File: src/rtl/gsim_pkg.sv
// gsim_pkg: shared types and constants for the GSIM operand feeder.
// Build option GSIM_INTERLOCK_EN turns on the read-after-write issue stall.
package gsim_pkg;

    localparam int N_DEF      = 16;
    localparam int ITER_DEF   = 8;
    localparam int PE_LAT_DEF = 3;

    // Each row reads this many neighbours on either side.
    localparam int REACH = 3;

`ifdef GSIM_INTERLOCK_EN
    localparam bit INTERLOCK_EN = 1'b1;
`else
    localparam bit INTERLOCK_EN = 1'b0;
`endif

    typedef enum logic [2:0] {
        IDLE,
        LOAD,
        RUN,
        DRAIN,
        OUTPUT
    } state_t;

    typedef logic signed [31:0] x_t;
    typedef logic signed [15:0] b_t;

    // Index width for an n-entry vector (at least one bit).
    function automatic int idx_w(input int n);
        return (n > 1) ? $clog2(n) : 1;
    endfunction

endpackage

File: src/rtl/gsim_inflight_pipe.sv
// gsim_inflight_pipe: tracks rows in flight through the PE and flags
// issues whose lower neighbours have not yet returned.
module gsim_inflight_pipe
    import gsim_pkg::*;
#(
    parameter int DEPTH = PE_LAT_DEF,
    parameter int IDX_W = 4
) (
    input  logic             clk,
    input  logic             reset,
    input  logic             push,
    input  logic [IDX_W-1:0] push_idx,
    input  logic [IDX_W-1:0] q_idx,
    output logic             tail_valid,
    output logic [IDX_W-1:0] tail_idx,
    output logic             hazard,
    output logic             pending
);

    logic [DEPTH-1:0] vld_q;
    logic [DEPTH-1:0] vld_d;
    logic [IDX_W-1:0] idx_q [DEPTH];
    logic [IDX_W-1:0] idx_d [DEPTH];
    logic             hit;

    // Advance every cycle; a new issue enters at stage 0.
    always_comb begin
        vld_d[0] = push;
        idx_d[0] = push ? push_idx : '0;
        for (int k = 1; k < DEPTH; k++) begin
            vld_d[k] = vld_q[k-1];
            idx_d[k] = idx_q[k-1];
        end
    end

    // Pipe state register.
    always_ff @(posedge clk or posedge reset) begin
        if (reset) begin
            vld_q <= '0;
            for (int k = 0; k < DEPTH; k++) begin
                idx_q[k] <= '0;
            end
        end else begin
            vld_q <= vld_d;
            idx_q <= idx_d;
        end
    end

    assign tail_valid = vld_q[DEPTH-1];
    assign tail_idx   = idx_q[DEPTH-1];

    // Match non-tail entries holding one of the rows just below q_idx;
    // the tail is excluded because its result is forwarded this cycle.
    always_comb begin
        hit     = 1'b0;
        pending = 1'b0;
        for (int k = 0; k < DEPTH - 1; k++) begin
            if (vld_q[k]) begin
                pending = 1'b1;
                if ((idx_q[k] < q_idx) &&
                    ((q_idx - idx_q[k]) <= IDX_W'(REACH))) begin
                    hit = 1'b1;
                end
            end
        end
        hazard = INTERLOCK_EN && hit;
    end

endmodule

File: src/rtl/gsim_feeder.sv
// gsim_feeder: GSIM operand sequencer and solution store around the PE.
// Build option GSIM_INTERLOCK_EN (see gsim_pkg) selects Gauss-Seidel stalls.
module gsim_feeder
    import gsim_pkg::*;
#(
    parameter  int N      = N_DEF,
    parameter  int ITER   = ITER_DEF,
    parameter  int PE_LAT = PE_LAT_DEF,
    localparam int IDX_W  = idx_w(N)
) (
    input  logic               clk,
    input  logic               reset,
    input  logic               start,
    input  logic               b_valid,
    input  logic signed [15:0] b_in,
    output logic signed [15:0] pe_b,
    output logic signed [31:0] pe_in_1,
    output logic signed [31:0] pe_in_2,
    output logic signed [31:0] pe_in_3,
    output logic signed [31:0] pe_in_4,
    output logic signed [31:0] pe_in_5,
    output logic signed [31:0] pe_in_6,
    input  logic signed [31:0] pe_out,
    output logic               out_valid,
    output logic [IDX_W-1:0]   out_idx,
    output logic signed [31:0] x_out,
    output logic               busy,
    output logic               done
);

    localparam int               SW_W       = idx_w(ITER);
    localparam int               AW         = IDX_W + 1;
    localparam logic [IDX_W-1:0] LAST_IDX   = IDX_W'(N - 1);
    localparam logic [SW_W-1:0]  LAST_SWEEP = SW_W'(ITER - 1);

    state_t           state_q, state_d;
    logic [IDX_W-1:0] load_cnt_q, load_cnt_d;
    logic [IDX_W-1:0] idx_q, idx_d;
    logic [IDX_W-1:0] out_cnt_q, out_cnt_d;
    logic [SW_W-1:0]  sweep_q, sweep_d;
    logic             done_q, done_d;

    x_t x_q [N];
    x_t x_d [N];
    b_t b_q [N];
    b_t b_d [N];

    // Operand slots: i-1, i+1, i-2, i+2, i-3, i+3.
    b_t pe_b_q, pe_b_d;
    x_t opr_q [6];
    x_t opr_d [6];
    x_t nbr   [6];

    logic [AW-1:0]    base, lo, hi;
    logic             issue;
    logic             tail_valid;
    logic [IDX_W-1:0] tail_idx;
    logic             hazard;
    logic             pending;

    gsim_inflight_pipe #(
        .DEPTH (PE_LAT),
        .IDX_W (IDX_W)
    ) u_pipe (
        .clk        (clk),
        .reset      (reset),
        .push       (issue),
        .push_idx   (idx_q),
        .q_idx      (idx_q),
        .tail_valid (tail_valid),
        .tail_idx   (tail_idx),
        .hazard     (hazard),
        .pending    (pending)
    );

    // Neighbour reads: off-end rows read 0, the row returning now is forwarded.
    always_comb begin
        base = {1'b0, idx_q};
        lo   = '0;
        hi   = '0;
        for (int k = 0; k < 6; k++) begin
            nbr[k] = '0;
        end
        for (int k = 1; k <= REACH; k++) begin
            lo = base - AW'(k);
            hi = base + AW'(k);
            if (base >= AW'(k)) begin
                nbr[2*k-2] = (tail_valid && tail_idx == lo[IDX_W-1:0])
                           ? pe_out : x_q[lo[IDX_W-1:0]];
            end
            if (hi <= AW'(N - 1)) begin
                nbr[2*k-1] = (tail_valid && tail_idx == hi[IDX_W-1:0])
                           ? pe_out : x_q[hi[IDX_W-1:0]];
            end
        end
    end

    // Sequencer: load b, sweep the rows, drain the PE, stream x out.
    always_comb begin
        state_d    = state_q;
        load_cnt_d = load_cnt_q;
        idx_d      = idx_q;
        sweep_d    = sweep_q;
        out_cnt_d  = out_cnt_q;
        done_d     = 1'b0;
        issue      = 1'b0;
        x_d        = x_q;
        b_d        = b_q;
        if (tail_valid) begin
            x_d[tail_idx] = pe_out;
        end
        unique case (state_q)
            IDLE: begin
                if (start) begin
                    x_d        = '{default: '0};
                    load_cnt_d = '0;
                    state_d    = LOAD;
                end
            end
            LOAD: begin
                if (b_valid) begin
                    b_d[load_cnt_q] = b_in;
                    load_cnt_d      = load_cnt_q + IDX_W'(1);
                    if (load_cnt_q == LAST_IDX) begin
                        idx_d   = '0;
                        sweep_d = '0;
                        state_d = RUN;
                    end
                end
            end
            RUN: begin
                if (!hazard) begin
                    issue = 1'b1;
                    idx_d = idx_q + IDX_W'(1);
                    if (idx_q == LAST_IDX) begin
                        if (sweep_q == LAST_SWEEP) begin
                            state_d = DRAIN;
                        end else begin
                            sweep_d = sweep_q + SW_W'(1);
                        end
                    end
                end
            end
            DRAIN: begin
                if (!pending) begin
                    out_cnt_d = '0;
                    state_d   = OUTPUT;
                end
            end
            OUTPUT: begin
                out_cnt_d = out_cnt_q + IDX_W'(1);
                if (out_cnt_q == LAST_IDX) begin
                    done_d  = 1'b1;
                    state_d = IDLE;
                end
            end
            default: begin
                state_d = IDLE;
            end
        endcase
    end

    // Issued operands are registered; idle slots present zeros.
    always_comb begin
        pe_b_d = '0;
        for (int k = 0; k < 6; k++) begin
            opr_d[k] = '0;
        end
        if (issue) begin
            pe_b_d = b_q[idx_q];
            for (int k = 0; k < 6; k++) begin
                opr_d[k] = nbr[k];
            end
        end
    end

    // State, storage and operand registers.
    always_ff @(posedge clk or posedge reset) begin
        if (reset) begin
            state_q    <= IDLE;
            load_cnt_q <= '0;
            idx_q      <= '0;
            out_cnt_q  <= '0;
            sweep_q    <= '0;
            done_q     <= 1'b0;
            pe_b_q     <= '0;
            for (int k = 0; k < N; k++) begin
                x_q[k] <= '0;
                b_q[k] <= '0;
            end
            for (int k = 0; k < 6; k++) begin
                opr_q[k] <= '0;
            end
        end else begin
            state_q    <= state_d;
            load_cnt_q <= load_cnt_d;
            idx_q      <= idx_d;
            out_cnt_q  <= out_cnt_d;
            sweep_q    <= sweep_d;
            done_q     <= done_d;
            pe_b_q     <= pe_b_d;
            x_q        <= x_d;
            b_q        <= b_d;
            opr_q      <= opr_d;
        end
    end

    assign pe_b      = pe_b_q;
    assign pe_in_1   = opr_q[0];
    assign pe_in_2   = opr_q[1];
    assign pe_in_3   = opr_q[2];
    assign pe_in_4   = opr_q[3];
    assign pe_in_5   = opr_q[4];
    assign pe_in_6   = opr_q[5];
    assign out_valid = (state_q == OUTPUT);
    assign out_idx   = out_valid ? out_cnt_q : '0;
    assign x_out     = out_valid ? x_q[out_cnt_q] : '0;
    assign busy      = (state_q != IDLE);
    assign done      = done_q;

endmodule

File: config.mk
export PLATFORM = ihp-sg13g2
export DESIGN_NAME = gsim_feeder
export DESIGN_NICKNAME = d
export VERILOG_FILES = /design/src/rtl/gsim_pkg.sv /design/src/rtl/gsim_inflight_pipe.sv /design/src/rtl/gsim_feeder.sv
export SDC_FILE = /design/constraint.sdc
export NUM_CORES = 2
export LEC_CHECK = 0
export ABC_AREA = 1
export BUFFER_PORTS_ARGS = -buffer_cell sg13g2_buf_2
export CAP_MARGIN = 20
export CORE_MARGIN = 25
export CORE_UTILIZATION = 35
export CTS_CLUSTER_DIAMETER = 200
export CTS_CLUSTER_SIZE = 4
export DETAILED_ROUTE_END_ITERATION = 16
export HOLD_SLACK_MARGIN = 0.08
export PLACE_DENSITY = 0.48
export SKIP_LAST_GASP = 1
export SYNTH_ARGS = -nofsm -noshare
export SYNTH_HDL_FRONTEND = slang
export SYNTH_SLANG_ARGS = --single-unit
File: constraint.sdc
create_clock -name clk -period 25.1 [get_ports clk]
set_clock_uncertainty 0.1 [all_clocks]
set_input_delay 3.765 -clock clk [delete_from_list [all_inputs] [get_ports clk]]
set_output_delay 3.765 -clock clk [all_outputs]
set_load 0.03 [all_outputs]
==> flow_metrics.py <==
metrics = {
    "outcome": {
        "outcome": "finished, violations left",
        "violations": "max-fanout violations",
    },
    "pwr": {
        "power_per_cell_area_nw_per_um2": 65.2,
        "p_leak_nw": 13400,
        "power_mw": 8.89,
        "vdd_drop_max_mv": 5.00,
    },
    "min_path": {
        "hp-class": "register to register",
        "min_path_cells": 0,
    },
    "setup_path": {
        "arrival_ns": 3.12,
        "criticalPathCategory": "register to output pin",
        "worstSetupStartpoint": "out_cnt_q[0]$_DFFE_PP0P_",
        "reg2reg_slack_ns": 21.63,
        "r2r-end": "pe_b[0]$_DFF_PP0_",
        "setup.worst_path.end_class": "output pin",
        "crit_fanout": 8,
        "r2r_start": "idx_q[1]$_DFFE_PP0P_",
        "crit_end": "x_out[28]",
        "start_kind": "register",
        "required_ns": 21.23,
        "worst_r2r_path_depth": 14,
    },
    "global_route": {
        "antenna_found_initial": 7,
        "grt_pass1_wl_mm": 570,
        "grt_pass1_vias": 66400,
        "grt_max_degree": 17,
        "grt_use_total": 0.126,
        "overflow": 0,
    },
    "detailed_routing": {
        "wl_mm": 410,
        "drtIter0Drc": 4906,
        "antenna_left": 0,
        "metal4_length_mm": 18.5,
        "wl_metal2_mm": 173,
        "viasPerCell": 6.67,
        "drc": 0,
        "wl_per_cell_um": 39.9,
        "route.metal3.wl_mm": 214,
        "num_vias": 68600,
        "drtPass1Iterations": 5,
    },
    "cts": {
        "htreeDepth": 6,
        "cts_tree": "built",
        "cts_sinks": 1010,
        "insertion_delay_ns": 0.47,
        "clockBufferDepth": 4,
        "numCtsBuffers": 334,
        "root_buffer": "buf_16",
        "clk_pin_slew_ns": 0.02,
        "post_cts.repair.setup_buffers": 0,
    },
    "finish": {
        "final_net_count": 10300,
        "drive_gt1_frac": 0.0718,
        "fin_cells": 10300,
        "syn2layout_area_growth_pct": 13.8,
        "n_fill_cell": 21800,
    },
    "die": {
        "well_tap_count": 0,
        "rows": 154,
        "die_h_um": 635,
        "start_util": 0.352,
        "fp.dieW_um": 635,
        "die_area_um2": 403000,
        "coreArea_um2": 340000,
        "io-pin-count": 299,
    },
    "sta": {
        "setup_viol": 0,
        "whs_ns": 0.0928,
        "finalMaxSlewViolations": 0,
        "tightest_slew_ns": 1.10,
        "fanout_violations": 1,
        "fmax_mhz": 143,
        "tns_ns": 0,
        "rsz0062_at_grt": "false",
        "slew_headroom": 0.562,
        "period_minus_slack_ns": 6.98,
        "finalCritPeriodShare": 0.278,
        "hold_viol": 0,
    },
    "synth": {
        "synth.avg_cell_area_um2": 12.8,
        "synthCells": 9366,
        "synth_seq_cells": 1010,
        "syn_nets": 9418,
        "netlist_area_um2": 120000,
        "yosysUniqueCellTypes": 28,
        "yosysWarningCount": 1,
        "seq_area_frac_synth": 0.413,
    },
    "place": {
        "dp.final_hpwl_mm": 330,
        "port-buffer-count": 298,
        "gp_congestion": 0.544,
        "dp.cells": 9931,
    },
    "flow_run": {
        "cap_violations": 0,
    },
}
[metrics by stage]
step	setup WS, ns	area [µm²]	utilization
6_report	18.12	136000	0.401
5_1_grt	17.74	136000	0.401
4_1_cts	18.00	136000	0.401
3_5_place_dp	18.63	121000	0.356
3_3_place_gp	18.66	121000	0.356
2_1_floorplan	4.12	120000	-
[how the worst min path moves through the flow]
| stage | startpoint | to | slack, ns |
|---|---|---|---|
| detailed placement | u_pipe.idx_d[6]$_DFF_PP0_ | u_pipe.idx_d[2]$_DFF_PP0_ | 0.08 |
| global route | u_pipe.idx_d[4]$_DFF_PP0_ | u_pipe.idx_d[0]$_DFF_PP0_ | 0.09 |
| floorplan | u_pipe.idx_d[4]$_DFF_PP0_ | u_pipe.idx_d[0]$_DFF_PP0_ | 0.08 |
| global placement | u_pipe.idx_d[6]$_DFF_PP0_ | u_pipe.idx_d[2]$_DFF_PP0_ | 0.08 |
| CTS | u_pipe.idx_d[4]$_DFF_PP0_ | u_pipe.idx_d[0]$_DFF_PP0_ | 0.09 |
| finish | u_pipe.idx_d[0]$_DFF_PP0_ | u_pipe.tail_idx[0]$_DFF_PP0_ | 0.09 |
[placed cells by master, fill, tap and decap left out, types with 7 or more instances in the layout]
cell         n
a22oi_1    222
nand3_1   1236
nor2b_1    163
nor2_2      65
nor2_1     343
inv_2       10
nand2_2     16
inv_1      590
o21ai_1   1036
a21oi_1    816
nand2_1   2822
buf_16     337
buf_1     1255
xnor2_1     20
buf_2      298
nor3_1       7
dfrbpq_1  1010
[synthesized netlist by cell type]
library cell / n / area, µm²
o21ai_1: 1036 / 9400
a21oi_1: 816 / 7400
nand2b_1: 2 / 18.1
buf_4: 168 / 2440
nor2_1: 343 / 2490
nand3b_1: 3 / 38.1
nor2_2: 65 / 708
inv_2: 10 / 72.6
buf_2: 386 / 3500
buf_8: 78 / 1840
inv_4: 5 / 54.4
inv_1: 588 / 3200
or2_1: 1 / 9.07
a21o_1: 1 / 12.7
nor3_2: 4 / 65.3
nor2b_2: 3 / 38.1
buf_16: 7 / 318
nand2_2: 16 / 174
nor3_1: 7 / 63.5
and3_1: 1 / 12.7
nand2_1: 2822 / 20500
buf_1: 349 / 2530
xnor2_1: 20 / 290
a22oi_1: 222 / 2410
dfrbpq_1: 1010 / 49500
and2_1: 4 / 36.3
nand3_1: 1236 / 11200
nor2b_1: 163 / 1480
[registers in the layout, indices dropped and copies added (netlist names), 8 cells and up]
| register | flops |
|---|---|
| x_q | 512 |
| pe_b | 16 |
| pe_in_3 | 32 |
| pe_in_1 | 32 |
| pe_in_5 | 32 |
| u_pipe.idx_d | 8 |
| pe_in_6 | 32 |
| pe_in_4 | 32 |
| b_q | 256 |
| pe_in_2 | 32 |
[area by class of cell]
class / instances / area (µm²) / area share
repair buffers: 1555 / 11800 / 0.0869
inverters: 603 / 3330 / 0.0244
diodes: 2 / 10.9 / 0.0000799
multi-input cells: 6765 / 56300 / 0.413
clock buffers: 337 / 15300 / 0.112
flip-flops and latches: 1010 / 49500 / 0.363
clock inverters: 2 / 10.9 / 0.0000799
[critical path, cell delays in order, from the launching register on]
cell and delay (ns):
dfrbpq_1 0.23, nor2_1 0.42, buf_1 0.29, buf_1 0.20, buf_1 0.22, buf_1 0.23
buf_1 0.21, buf_1 0.21, a22oi_1 0.12, nand3_1 0.06, nand3_1 0.10, a21oi_1 0.16
buf_2 0.20
[metal layers]
| metal | up-vias | track usage | share of wire |
|---|---|---|---|
| Metal4 | 95 | 0.00369 | 0.045 |
| Metal3 | 2582 | 0.241 | 0.52 |
| Metal5 | - | 0.00361 | 0.0088 |
| Metal2 | 32700 | 0.257 | 0.42 |
| Metal1 | 33200 | - | - |
[where the power goes]
part | total, mW | internal [mW] | switching (mW)
Combinational | 3.32 | 0.950 | 2.37
Clock | 2.70 | 1.95 | 0.739
Sequential | 2.88 | 2.71 | 0.169
Total | 8.89 | 5.60 | 3.28
[cell families after synthesis]
group / count (synthesis) / share of synthesized area
buf+inv: 1591 / 0.117
simple gates: 4670 / 0.307
flops: 1010 / 0.413
xor+xnor: 20 / 0.00242
compound gates: 2075 / 0.160
[timing repair]
action | 4_1_cts | 5_1_grt
hold buffers | 2 | 0
gates resized for setup | 0 | 0
hold endpoints to repair | 2 | 0
Note: power is estimated with default switching activity, not from simulation.
